$ cat config.mk
export PLATFORM = asap7
export DESIGN_NAME = axi_lite_reg_slave
export DESIGN_NICKNAME = d
export VERILOG_FILES = /design/src/rtl/axi_lite_reg_slave.sv
export SDC_FILE = /design/constraint.sdc
export NUM_CORES = 1
export LEC_CHECK = 0
export ABC_CLOCK_PERIOD_IN_PS = 780
export BUFFER_PORTS_ARGS = -buffer_cell BUFx2_ASAP7_75t_R
export CAP_MARGIN = 20
export CORE_ASPECT_RATIO = 2
export CORE_MARGIN = 1.5
export CORE_UTILIZATION = 55
export CORNER = TC
export DETAILED_ROUTE_END_ITERATION = 7
export PLACE_DENSITY_LB_ADDON = 0.25
export SYNTH_ARGS = -nofsm -noshare
export SYNTH_HDL_FRONTEND = slang
export SYNTH_SLANG_ARGS = --single-unit
$ cat constraint.sdc
# times in ps, capacitances in fF
create_clock -name s0_axi_aclk -period 780 [get_ports s0_axi_aclk]
set_clock_uncertainty 20 [all_clocks]
set_input_delay 117 -clock s0_axi_aclk [delete_from_list [all_inputs] [get_ports s0_axi_aclk]]
set_output_delay 117 -clock s0_axi_aclk [all_outputs]
set_load 2 [all_outputs]
$ cat src/rtl/axi_lite_reg_slave.sv
// AXI4-Lite register bank: NUM_REGS word-spaced registers behind independent
// write (AW/W/B) and read (AR/R) responders, with per-register commit pulses.
module axi_lite_reg_slave #(
   parameter int                    DATA_WIDTH = 32,
   parameter int                    ADDR_WIDTH = 8,
   parameter int                    RESP_WIDTH = 3,
   parameter int                    NUM_REGS   = 4,
   parameter logic [ADDR_WIDTH-1:0] BASE_ADDR  = '0
) (
   input  logic                           s0_axi_aclk,
   input  logic                           s0_axi_aresetn,
   input  logic [ADDR_WIDTH-1:0]          s0_axi_awaddr,
   input  logic                           s0_axi_awvalid,
   output logic                           s0_axi_awready,
   input  logic [DATA_WIDTH-1:0]          s0_axi_wdata,
   input  logic [DATA_WIDTH/8:0]          s0_axi_wstrb,
   input  logic                           s0_axi_wvalid,
   output logic                           s0_axi_wready,
   output logic [RESP_WIDTH-1:0]          s0_axi_bresp,
   output logic                           s0_axi_bvalid,
   input  logic                           s0_axi_bready,
   input  logic [ADDR_WIDTH-1:0]          s0_axi_araddr,
   input  logic                           s0_axi_arvalid,
   output logic                           s0_axi_arready,
   output logic [DATA_WIDTH-1:0]          s0_axi_rdata,
   output logic [RESP_WIDTH-1:0]          s0_axi_rresp,
   output logic                           s0_axi_rvalid,
   input  logic                           s0_axi_rready,
   output logic [NUM_REGS*DATA_WIDTH-1:0] regs_out,
   output logic [NUM_REGS-1:0]            wr_pulse
);

   localparam int STRB_W = DATA_WIDTH / 8;
   localparam int IDX_W  = (NUM_REGS > 1) ? $clog2(NUM_REGS) : 1;
   localparam logic [ADDR_WIDTH:0]   SPAN        = (ADDR_WIDTH+1)'(4 * NUM_REGS);
   localparam logic [RESP_WIDTH-1:0] RESP_OKAY   = '0;
   localparam logic [RESP_WIDTH-1:0] RESP_SLVERR = RESP_WIDTH'(2);

   localparam logic [1:0] W_IDLE    = 2'd0;
   localparam logic [1:0] W_COLLECT = 2'd1;
   localparam logic [1:0] W_COMMIT  = 2'd2;
   localparam logic [1:0] W_RESP    = 2'd3;
   localparam logic [0:0] R_IDLE    = 1'b0;
   localparam logic [0:0] R_RESP    = 1'b1;

   logic [1:0]            w_state;
   logic [0:0]            r_state;
   logic [ADDR_WIDTH-1:0] aw_addr;
   logic                  aw_have;
   logic                  w_have;
   logic [DATA_WIDTH-1:0] w_data;
   logic [STRB_W-1:0]     w_strb;
   logic [DATA_WIDTH-1:0] regs [NUM_REGS];

   logic                  aw_hs;
   logic                  w_hs;
   logic                  aw_have_nxt;
   logic                  w_have_nxt;
   logic [ADDR_WIDTH:0]   aw_diff;
   logic [ADDR_WIDTH:0]   ar_diff;
   logic                  aw_hit;
   logic                  ar_hit;
   logic [IDX_W-1:0]      aw_idx;
   logic [IDX_W-1:0]      ar_idx;
   logic                  unused_strb_msb;

   assign aw_hs       = s0_axi_awvalid & s0_axi_awready;
   assign w_hs        = s0_axi_wvalid & s0_axi_wready;
   assign aw_have_nxt = aw_have | aw_hs;
   assign w_have_nxt  = w_have | w_hs;

   // A borrow on the widened subtraction lands above SPAN, so one compare covers both bounds
   assign aw_diff = {1'b0, aw_addr} - {1'b0, BASE_ADDR};
   assign ar_diff = {1'b0, s0_axi_araddr} - {1'b0, BASE_ADDR};
   assign aw_hit  = (aw_diff < SPAN) && (aw_addr[1:0] == 2'b00);
   assign ar_hit  = (ar_diff < SPAN) && (s0_axi_araddr[1:0] == 2'b00);
   assign aw_idx  = aw_diff[IDX_W+1:2];
   assign ar_idx  = ar_diff[IDX_W+1:2];

   assign unused_strb_msb = s0_axi_wstrb[STRB_W];

   for (genvar k = 0; k < NUM_REGS; k++) begin : g_regs_out
      assign regs_out[k*DATA_WIDTH +: DATA_WIDTH] = regs[k];
   end

   // Write side: collect AW and W in any order, commit for one cycle, then hold B until accepted
   always_ff @(posedge s0_axi_aclk) begin
      if (!s0_axi_aresetn) begin
         w_state        <= W_IDLE;
         s0_axi_awready <= 1'b0;
         s0_axi_wready  <= 1'b0;
         s0_axi_bvalid  <= 1'b0;
         s0_axi_bresp   <= '0;
         aw_have        <= 1'b0;
         w_have         <= 1'b0;
         aw_addr        <= '0;
         w_data         <= '0;
         w_strb         <= '0;
         wr_pulse       <= '0;
         for (int k = 0; k < NUM_REGS; k++) regs[k] <= '0;
      end else begin
         wr_pulse <= '0;
         case (w_state)
            W_IDLE, W_COLLECT: begin
               if (aw_hs) aw_addr <= s0_axi_awaddr;
               if (w_hs) begin
                  w_data <= s0_axi_wdata;
                  w_strb <= s0_axi_wstrb[STRB_W-1:0];
               end
               aw_have        <= aw_have_nxt;
               w_have         <= w_have_nxt;
               s0_axi_awready <= ~aw_have_nxt;
               s0_axi_wready  <= ~w_have_nxt;
               if (aw_have_nxt && w_have_nxt)     w_state <= W_COMMIT;
               else if (aw_have_nxt || w_have_nxt) w_state <= W_COLLECT;
               else                               w_state <= W_IDLE;
            end
            W_COMMIT: begin
               if (aw_hit) begin
                  for (int b = 0; b < STRB_W; b++)
                     if (w_strb[b]) regs[aw_idx][b*8 +: 8] <= w_data[b*8 +: 8];
                  wr_pulse[aw_idx] <= 1'b1;
               end
               s0_axi_bvalid <= 1'b1;
               s0_axi_bresp  <= aw_hit ? RESP_OKAY : RESP_SLVERR;
               w_state       <= W_RESP;
            end
            W_RESP: begin
               if (s0_axi_bready) begin
                  s0_axi_bvalid  <= 1'b0;
                  aw_have        <= 1'b0;
                  w_have         <= 1'b0;
                  s0_axi_awready <= 1'b1;
                  s0_axi_wready  <= 1'b1;
                  w_state        <= W_IDLE;
               end
            end
            default: w_state <= W_IDLE;
         endcase
      end
   end

   // Read side: regs is sampled before any same-edge commit lands, so a collision returns old data
   always_ff @(posedge s0_axi_aclk) begin
      if (!s0_axi_aresetn) begin
         r_state        <= R_IDLE;
         s0_axi_arready <= 1'b0;
         s0_axi_rvalid  <= 1'b0;
         s0_axi_rdata   <= '0;
         s0_axi_rresp   <= '0;
      end else begin
         case (r_state)
            R_IDLE: begin
               if (s0_axi_arvalid && s0_axi_arready) begin
                  s0_axi_arready <= 1'b0;
                  s0_axi_rvalid  <= 1'b1;
                  s0_axi_rdata   <= ar_hit ? regs[ar_idx] : '0;
                  s0_axi_rresp   <= ar_hit ? RESP_OKAY : RESP_SLVERR;
                  r_state        <= R_RESP;
               end else begin
                  s0_axi_arready <= 1'b1;
               end
            end
            R_RESP: begin
               if (s0_axi_rready) begin
                  s0_axi_rvalid  <= 1'b0;
                  s0_axi_arready <= 1'b1;
                  r_state        <= R_IDLE;
               end
            end
            default: r_state <= R_IDLE;
         endcase
      end
   end

endmodule

# Yosys cells after proc, flatten, opt, wreduce, memory -nomap -nowiden
# Memory sizes are Yosys's and may differ from the RTL's.
# Index checks and enable logic that the tools add are counted.
classes:
  order_cmp: 4
  n_eq_ne: 6
  muxes: 49
  bitwise_logic: 7
  n_reduce_logical: 20
op_table:
  columns: ["operator", "count"]
  rows:
  - ["$mux 32", 2]
  - ["$reduce_or 32->1", 1]
  - ["$mux 1", 31]
  - ["$lt 8x5->1 const B", 2]
  - ["$pmux 1 s2", 8]
  - ["$reduce_and 2->1", 6]
  - ["$mux 2", 5]
  - ["$logic_not 2->1", 3]
  - ["$ne 2x2->1 const B", 3]
  - ["$pmux 2 s3", 1]
  - ["$logic_and 1x1->1", 5]
  - ["$eq 2x2->1 const B", 2]
  - ["$mux 4", 1]
  - ["$reduce_bool 2->1", 2]
  - ["$lt 2x3->1 const B", 1]
  - ["$not 1->1", 3]
  - ["$reduce_and 3->1", 1]
  - ["$and 1x1->1", 2]
  - ["$demux 1 s2", 1]
  - ["$eq 2x1->1 const B", 1]
  - ["$ge 2x1->1 const B", 1]
  - ["$or 1x1->1", 2]
  - ["$reduce_or 2->1", 1]
  - ["$logic_or 1x1->1", 1]
word_totals:
  reg_bits: 96
  ram_bits: 128
  input_bits: 60
  wordCells: 103
  mem_count: 1
mem_list:
  columns: ["name", "words", "word_bits", "rd", "rd_clocked_by_memory_dff", "wr", "line_no", "rtl"]
  rows:
  - ["regs", 4, 32, 5, 0, 4, "53", "logic [DATA_WIDTH-1:0] regs [NUM_REGS];"]

# Longest topological paths before layout
# Gate-level depths: netlist of the first run.
logic_depth:
  ltp_word: 8
  depth_mapped: 7
  mapped_depth_nobuf: 4

# Worst setup path before layout of the first run
# Ideal clock, no wire load.
synth_timing:
  path_kind: "in2reg"
  from: "input s0_axi_araddr[4]"
  to: "register s0_axi_rdata[10]"
  arrival_time_ps: 267.9
  t_required_ps: 739.5
  slack_ps: 471.6
  cell_stages: 5
  path_buffers: 1
  path_cell_list: "OR4x1 > NOR3x1 > AND3x1 > BUFx2 > AO32x1"
synth_between:
  elab_chain_cells: 3
synth_rtl:
  columns: ["element", "line_no", "rtl"]
  rows:
  - ["start: declaration", "22", "input logic [ADDR_WIDTH-1:0] s0_axi_araddr,"]
  - ["$lt 8x5->1", "76", "assign ar_hit = (ar_diff < SPAN) && (s0_axi_araddr[1:0] == 2'b00);"]
  - ["$logic_and 1x1->1", "76", null]
  - ["$mux 32", "157", "s0_axi_rdata <= ar_hit ? regs[ar_idx] : '0;"]
  - ["end signal: assignment", "157", null]
  - ["end: declaration", "25", "output logic [DATA_WIDTH-1:0] s0_axi_rdata,"]
# No other way between the ends.
# A chain may end at the register's enable or synchronous reset.

# Final worst setup path of the first run
layout_timing:
  from: "input s0_axi_araddr[2]"
  to: "register s0_axi_rdata[12]"
layout_between:
  elab_chain_cells: 3
layout_rtl:
  columns: ["element", "line_no"]
  rows:
  - ["$lt 8x5->1", "76"]
  - ["$logic_and 1x1->1", "76"]
  - ["$mux 32 (*)", "157"]
# Every way passes the cells marked *; elsewhere a longest branch is shown, timed or not.

==> results.json, run 1 <==
{
  "status": "finished clean",
  "grt_pass1_wl_mm": 5.611,
  "min_path_type": "input pin to flop",
  "wl_mm": 3.659,
  "cp.required_ps": 832,
  "postSynthCellCount": 1189,
  "portBuffers": 229,
  "drc": 0,
  "cts-hold-fix-buffers": 0,
  "instances_no_fill": 1522,
  "layout-drive-gt1-share": 0.2774,
  "end_kind": "flop",
  "grt_max_degree": 130,
  "yosysSeqAreaShare": 0.4148,
  "relSlewSlack": 0.06448,
  "cts_root_buffer": "BUFx8",
  "worst_pin_slew_ps": 299.4,
  "final_cell_mix": "229 x BUFx2, 220 x DFFHQNx1, 218 x INVx1",
  "place_inst": 1502,
  "vias": 11180,
  "clockBufferDepth": 3,
  "numCtsBuffers": 12,
  "first_pass_iters": 5,
  "maxCapViolCount": 0,
  "gp_congestion": 0.5593,
  "fin_nets": 1402,
  "finalInstanceArea_um2": 173.9,
  "cts_max_level": 1,
  "peakVddDrop_mv": 2.608,
  "via_per_inst": 7.344,
  "fp-row-count": 87,
  "cellPowerDensity_nw_per_um2": 4052,
  "diodes": 0,
  "postSynthAreaPerCell_um2": 0.1301,
  "worstPathArrival_ps": 465,
  "start_kind": "input pin",
  "final.min_clock_period_ps": 413.3,
  "fin_hold_ws_ps": 45.52,
  "syn_to_final_growth_pct": 12.44,
  "layout_commonest_cell": "BUFx2",
  "finalSetupTns_ps": 0,
  "rrSetupSlack_ps": 400,
  "io-pin-count": 235,
  "crit_type": "input pin to flop",
  "hold_viol": 0,
  "antenna_left": 0,
  "die_w_um": 14.86,
  "dieArea_um2": 396.9,
  "ys_ff_latch": 220,
  "gr-total-overflow": 0,
  "insertion_delay_ps": 82,
  "slew_violations": 0,
  "fillCellCount": 1523,
  "core_area_um2": 277.8,
  "clk_pin_slew_ps": 20,
  "final_util": 0.6259,
  "syn_area_um2": 154.7,
  "async_flop_share": 0,
  "track_usage": 0.1084,
  "synth_ff_type": "DFFHQNx1",
  "setup_viol": 0,
  "dpl_cell_area_um2": 169.2,
  "die-height_um": 26.71,
  "first_global_vias": 10320,
  "cts_setup_buffers": 0,
  "fmax_ghz": 2.420,
  "crit_fanout": 33,
  "cts.sink_count": 220,
  "leakage_uw": 0.1569,
  "finalCritPeriodShare": 0.5298,
  "dp_hpwl_mm": 2.691,
  "wl_per_cell_um": 2.404,
  "drt_iter0_markers": 319,
  "initial_core_util": 0.5567,
  "cts_tree": "built",
  "rsz0062_at_grt": "no",
  "ys_warn_count": 1,
  "ys_types": 30,
  "post_cts_resized": 0
}
## worst max-delay path, stage by stage
cell and delay [ps]:
BUFx2 67, INVx1 124, OA211x2 89, AO21x1 24
AO32x1 30
## stage by stage
stage | power, µW | setup WS, ps
2_1_floorplan | 470.5 | 471.6
3_3_place_gp | 478.6 | 294.3
3_5_place_dp | 479.3 | 289.6
4_1_cts | 706.5 | 369.3
5_1_grt | 719.1 | 358.2
6_report | 704.6 | 366.7
## cells in the mapped netlist, types with 5 or more instances
master,number,share of area
AND2x2,20,0.011
AND3x1,40,0.023
AND3x4,5,0.0066
AND4x1,11,0.0073
AO21x1,196,0.11
AO32x1,32,0.024
AOI211x1,128,0.14
BUFx2,80,0.038
BUFx3,12,0.0068
DFFHQNx1,220,0.41
INVx1,219,0.062
NAND2x1,79,0.045
NOR2x1,35,0.020
OA211x2,80,0.060
OA21x2,6,0.0040
OR3x1,5,0.0028
## power breakdown
group	internal [µW]	switching [µW]	total, µW
clock	121	117	238
combinational	38.4	62.7	101
sequential	355	10.6	366
## logic make-up (layout without fill, tap and decap cells)
logic type	after synthesis	count (layout)	synth area share
AO/OA/AOI/OAI	445	445	0.3466
XOR/XNOR	1	1	0.001037
buffers and inverters	321	477	0.1162
flip-flops	220	220	0.4148
other	1	4	0.0002828
AND/OR/NAND/NOR	201	201	0.1211
## per-layer routing
metal  up-vias  GRT usage  share of wire  wire length (µm)
M1        4352          -              -                 -
M2        6025     0.2257           0.35              1296
M3         685     0.2398           0.51              1883
M4         115    0.03494           0.10               375
M5           0    0.02215          0.028               103
M6           0          0              0                 0
M7           -          0              0                 0
## final cells by class
class                           instances  area (µm²)  share of cell area
Tie cell                                4      0.1750            0.001006
Timing Repair Buffer                  237       17.60              0.1012
Tap cell                              174       5.074             0.02918
Clock inverter                          4      0.3645            0.002096
Multi-Input combinational cell        647       72.48              0.4168
Inverter                              220       9.681             0.05568
Clock buffer                           16       4.359             0.02507
Sequential cell                       220       64.15              0.3689
## worst paths after layout
check                              from                             to  cells after the start
max reg2reg     w_state[1]$_SDFFE_PN0P_      regs[2][20]$_SDFFCE_PN0P_                      5
min reg2reg  s0_axi_rvalid$_SDFFE_PN0P_     s0_axi_rvalid$_SDFFE_PN0P_                      2
max                    s0_axi_araddr[2]  s0_axi_rdata[12]$_SDFFE_PN0P_                      5
min                       s0_axi_rready     s0_axi_rvalid$_SDFFE_PN0P_                      3
## flip-flops by register name (all words and copies together), names as in the netlist, 2 cells and up
register      flops
s0_axi_rdata     32
regs            128
aw_addr           8
w_strb            4
w_state           2
w_data           32
wr_pulse          4
Power figures use the tool's default switching activity.
==> inputs of run 2 (changes only) <==
Settings changed: ABC_AREA set to 1, ABC_CLOCK_PERIOD_IN_PS 780 to 360, CORE_UTILIZATION 55 to 51.
Clock period 780 ps to 360 ps, I/O delays scaled along.
==> results.json, run 2 <==
{
  "ys_warn_count": 1,
  "drc": 0,
  "rr_worst_depth": 7,
  "fin_hold_ws_ps": 3.558,
  "cts_root_buffer": "BUFx8",
  "final_cell_mix": "246 x BUFx2, 220 x DFFHQNx1, 218 x NAND2x1",
  "cts.sink_count": 220,
  "syn_area_um2": 153.4,
  "syn_to_final_growth_pct": 16.02,
  "r2r_end": "regs[2][17]$_SDFFCE_PN0P_",
  "postSynthCellCount": 1234,
  "peakVddDrop_mv": 3.158,
  "synth_top_cell_by_area": "DFFHQNx1",
  "async_flop_share": 0,
  "synth_area_leaders": "DFFHQNx1 42%, NAND2x1 12%, OAI21x1 12%, AO21x1 8.0%, INVx1 6.2%",
  "postSynthAreaPerCell_um2": 0.1243,
  "status": "finished clean",
  "via_per_inst": 6.662,
  "gr-usage-m3": 0.2363,
  "whs_endpoint": "w_data[30]$_SDFFE_PN0P_",
  "rsz0062_at_grt": "no",
  "gr-total-overflow": 0,
  "slew_violations": 0,
  "yosysSeqAreaShare": 0.4181,
  "top_register": "regs",
  "start_kind": "flop",
  "rrSetupSlack_ps": 27,
  "synth_ff_type": "DFFHQNx1",
  "leakage_uw": 0.1668,
  "dieArea_um2": 420.2,
  "drt_iter0_markers": 120,
  "m4_usage": 0.03341,
  "fp-row-count": 90,
  "insertion_delay_ps": 82,
  "crit_family": "simple AND/OR/NAND/NOR gates",
  "grt_pass1_wl_mm": 5.595,
  "fmax_ghz": 3.004,
  "setup_viol": 0,
  "worst_path_max_delay_cell": "AOI21x1",
  "wl_per_cell_um": 2.266,
  "finalSetupTns_ps": 0,
  "track_usage": 0.1049,
  "largest_register_ffs": 128,
  "die-height_um": 27.53,
  "io-pin-count": 235,
  "total_power_uw": 1553,
  "reg.largest.list": "regs: 128 flops, s0_axi_rdata: 32 flops, w_data: 32 flops",
  "wl_mm": 3.703,
  "clk_pin_slew_ps": 19,
  "gp_congestion": 0.5621,
  "finalCritPeriodShare": 0.9248,
  "grt_max_degree": 65,
  "first_pass_iters": 4,
  "dr_wl_m4_um": 366,
  "cellPowerDensity_nw_per_um2": 8723,
  "min_from": "s0_axi_wdata[30]",
  "layout-drive-gt1-share": 0.2469,
  "cts_tree": "built",
  "m3_length_mm": 1.962,
  "busiest_layer": "M3",
  "cts_max_level": 1,
  "critPathMostFrequentCell": "NAND2x1",
  "synth_top_area_frac": 0.4181,
  "dp_hpwl_mm": 2.790,
  "use_m2": 0.2159,
  "final.min_clock_period_ps": 332.9,
  "relSlewSlack": 0.4240,
  "netlist_top_cells_count": "220 x DFFHQNx1, 218 x INVx1, 218 x NAND2x1",
  "cp.required_ps": 402,
  "ys_types": 25,
  "core_area_um2": 296.6,
  "maxCapViolCount": 0,
  "ys_ff_latch": 220,
  "synth.most_common_cell": "DFFHQNx1",
  "cp_slowest_stage_delay_ps": 62,
  "crit_type": "flop to flop",
  "die_w_um": 15.27,
  "layout_commonest_cell": "BUFx2",
  "diodes": 0,
  "worst_pin_slew_ps": 184.3,
  "min_path_type": "input pin to flop",
  "first_global_vias": 10150,
  "r2r-start": "aw_addr[0]$_SDFFE_PN0P_",
  "hold_viol": 0,
  "path_cells": "NAND2x1 > NOR2x1 > NAND2x2 > NOR3x2 > AOI21x1 > NAND2x1 > OAI21x1",
  "portBuffers": 229,
  "crit_fanout": 10,
  "antenna_left": 0,
  "vias": 10890,
  "worst-path-buf-inv": 0,
  "wl_m2_mm": 1.284,
  "hold_depth": 3,
  "initial_core_util": 0.5174,
  "numCtsBuffers": 12,
  "end_kind": "flop",
  "worstPathArrival_ps": 375,
  "clockBufferDepth": 3,
  "fin_nets": 1509
}
run 2: changes by cell type after synthesis, sizes merged, moves of 30 or more:
cell,change
AOI21,+47
OA211,-39
AOI211,-125
AND3,-43
AO32,-30
NAND2,+142
OR3,+33
AO21,-55
OAI21,+161
run 2: area by class of cell:
type	instances	area (µm²)
multi-input cells	720	73.45
flip-flops and latches	220	64.15
clock inverters	3	0.2187
well taps	180	5.249
tie cells	4	0.1750
fillers	1653	118.5
clock buffers	16	4.316
inverters	219	9.637
repair buffers	272	20.82
run 2: how the worst max path moves through the flow:
stage	end	cells after the start	start	slack, ps
3_5_place_dp	regs[1][15]$_SDFFCE_PN0P_	8	s0_axi_aresetn	31
5_1_grt	regs[2][17]$_SDFFCE_PN0P_	7	aw_addr[6]$_SDFFE_PN0P_	12
4_1_cts	regs[1][14]$_SDFFCE_PN0P_	7	aw_addr[6]$_SDFFE_PN0P_	29
6_report	regs[2][17]$_SDFFCE_PN0P_	7	aw_addr[0]$_SDFFE_PN0P_	27
3_3_place_gp	regs[1][15]$_SDFFCE_PN0P_	8	s0_axi_aresetn	31
2_1_floorplan	regs[3][30]$_DFFE_PP_	8	aw_addr[0]$_SDFFE_PN0P_	54
run 2: per-stage QoR:
| step | setup WS, ps | util | cells | cell area [µm²] |
|---|---|---|---|---|
| 6_report | 27.06 | 0.6003 | 1634 | 178.0 |
| 5_1_grt | 12.38 | 0.6003 | 1634 | 178.0 |
| 4_1_cts | 28.77 | 0.5993 | 1630 | 177.7 |
| 3_5_place_dp | 30.96 | 0.5813 | 1600 | 172.4 |
| 3_3_place_gp | 30.56 | 0.5813 | 1600 | 172.4 |
| 2_1_floorplan | 53.74 | - | 1237 | 153.6 |
run 2: cell families after synthesis:
family / synth area share
xor+xnor: 0.001045
simple gates: 0.2010
buf+inv: 0.1029
other cells: 0.0002851
compound gates: 0.2767
flops: 0.4181
run 2: what timing repair did:
action | in CTS | in global routing
gates resized for setup | 0 | 0
setup buffers | 0 | 0
setup endpoints to repair | 0 | 0
hold buffers | 11 | 4
endpoints found under the hold margin | 10 | 4
run 2: worst min-delay path: cells and delay by family:
kind	cells	cell delay, ps
simple gates	1	13
compound gates	1	22
buf+inv	1	13
run 2: power breakdown:
part | switching (µW) | internal (µW)
registers | 16.3 | 774
clock network | 247 | 256
logic | 166 | 94.1
run 2: layer usage:
layer / part of all wire / vias up
M5: 0.024 / 0
M1: - / 4350
M3: 0.53 / 568
M7: 0 / -
M2: 0.35 / 5874
M6: 0 / 0
M4: 0.099 / 94
==> inputs of run 3 (changes only) <==
Settings changed: ABC_CLOCK_PERIOD_IN_PS 360 to 378, CORE_UTILIZATION 51 to 55.
Clock period 360 ps to 378 ps, I/O delays scaled along.
==> results.json, run 3 (synthesized netlist as in run 2, its figures left out) <==
{
  "status": "finished clean",
  "clkPwrFrac": 0.331,
  "gr-total-overflow": 0,
  "die_w_um": 14.81,
  "finalInstanceArea_um2": 177.9,
  "fin_hold_ws_ps": 3.713,
  "antenna_left": 0,
  "largest_register_ffs": 128,
  "top_register": "regs",
  "relSlewSlack": 0.2552,
  "final_cell_mix": "238 x BUFx2, 220 x DFFHQNx1, 218 x NAND2x1",
  "internal_power_uw": 1080,
  "grt_max_degree": 65,
  "seqPwrFrac": 0.504,
  "dr_wl_m4_um": 356,
  "portBuffers": 229,
  "pwr-share-comb": 0.165,
  "finalCritPeriodShare": 0.8983,
  "clk_pin_slew_ps": 19,
  "maxCapViolCount": 0,
  "netSwitchingPower_uw": 413.6,
  "insertion_delay_ps": 80,
  "final.min_clock_period_ps": 339.6,
  "min_path_type": "input pin to flop",
  "end_kind": "flop",
  "peakVddDrop_mv": 4.513,
  "cts_setup_buffers": 0,
  "dp_hpwl_mm": 2.741,
  "initial_core_util": 0.5549,
  "io-pin-count": 235,
  "gp_congestion": 0.5619,
  "drc": 0,
  "first_pass_iters": 4,
  "r2r-start": "aw_addr[0]$_SDFFE_PN0P_",
  "swShare": 0.2769,
  "m3_length_mm": 1.904,
  "via_per_inst": 6.692,
  "worstPathArrival_ps": 383,
  "worst_pin_slew_ps": 238.3,
  "cts_max_level": 1,
  "wl_m2_mm": 1.245,
  "instances_no_fill": 1626,
  "worstSetupStartpoint": "aw_addr[0]$_SDFFE_PN0P_",
  "dieArea_um2": 394.2,
  "core_area_um2": 276.5,
  "cts_root_buffer": "BUFx8",
  "min_from": "s0_axi_rready",
  "die-height_um": 26.62,
  "fin_nets": 1507,
  "place_inst": 1598,
  "cp.required_ps": 421,
  "finalSetupTns_ps": 0,
  "leakage_uw": 0.1671,
  "layout_commonest_cell": "BUFx2",
  "numCtsBuffers": 12,
  "cellPowerDensity_nw_per_um2": 8398,
  "layout-drive-gt1-share": 0.2459,
  "cts_tree": "built",
  "slew_violations": 0,
  "wl_per_cell_um": 2.208,
  "start_kind": "flop",
  "post_cts_resized": 0,
  "fp-row-count": 87,
  "track_usage": 0.1092,
  "grt_pass1_wl_mm": 5.462,
  "hold_viol": 0,
  "dpl_cell_area_um2": 172.5,
  "reg.largest.list": "regs: 128 flops, s0_axi_rdata: 32 flops, w_data: 32 flops",
  "rsz0062_at_grt": "no",
  "wl_mm": 3.591,
  "first_global_vias": 10280,
  "syn_to_final_growth_pct": 15.92,
  "clockBufferDepth": 3,
  "setup_viol": 0,
  "crit_type": "flop to flop",
  "vias": 10880,
  "drt_iter0_markers": 263,
  "crit_fanout": 9,
  "fmax_ghz": 2.945,
  "diodes": 0,
  "cts.sink_count": 220
}
==> run 3: per-layer routing <==
metal,GRT usage,vias to the layer above,part of all wire
M7,0,-,0
M6,0,0,0
M5,0.01951,0,0.023
M4,0.02886,98,0.099
M3,0.2456,610,0.53
M2,0.2316,5826,0.35
M1,-,4347,-
==> run 3: worst paths after layout <==
check / end / slack (ps) / cells after the start
max: regs[0][20]$_SDFFCE_PN0P_ / 38 / 7
min: s0_axi_arready$_SDFFE_PN0P_ / 4 / 4
max reg2reg: regs[0][20]$_SDFFCE_PN0P_ / 38 / 7
min reg2reg: regs[0][10]$_SDFFCE_PN0P_ / 36 / 1
==> run 3: through the flow <==
step / setup WS [ps] / total power, µW / utilization
floorplan: 71.74 / 983.7 / -
global placement: 40.32 / 1022 / 0.6236
detailed placement: 37.71 / 1024 / 0.6236
CTS: 37.58 / 1497 / 0.6432
global route: 27.49 / 1526 / 0.6432
finish: 38.45 / 1494 / 0.6432
==> run 3: timing repair <==
action                                  CTS  global route
hold buffers                              9             0
endpoints found under the hold margin    10             0
endpoints found under the setup margin    0             0
==> run 3: critical path: stages, from the launching register on <==
cell	delay [ps]
DFFHQNx1	58
NAND2x1	20
NOR2x1	18
NAND2x2	39
NOR3x2	38
BUFx3	42
AO21x1	57
OAI21x1	22
==> run 3: layout make-up <==
type                    instances  area, µm²
tie cells                       4     0.1750
flip-flops and latches        220      64.15
clock buffers                  15      4.374
well taps                     174      5.074
inverters                     219      9.637
repair buffers                270      20.62
fillers                      1550      98.66
multi-input cells             720      73.45
clock inverters                 4     0.3791
==> run 3: power by group through the flow <==
stage	sequential, µW	clock, µW	combinational (µW)
6_report	753	494	247
5_1_grt	753	514	260
4_1_cts	754	496	247
3_5_place_dp	779	0	245
3_3_place_gp	779	0	243
2_1_floorplan	778	0	205
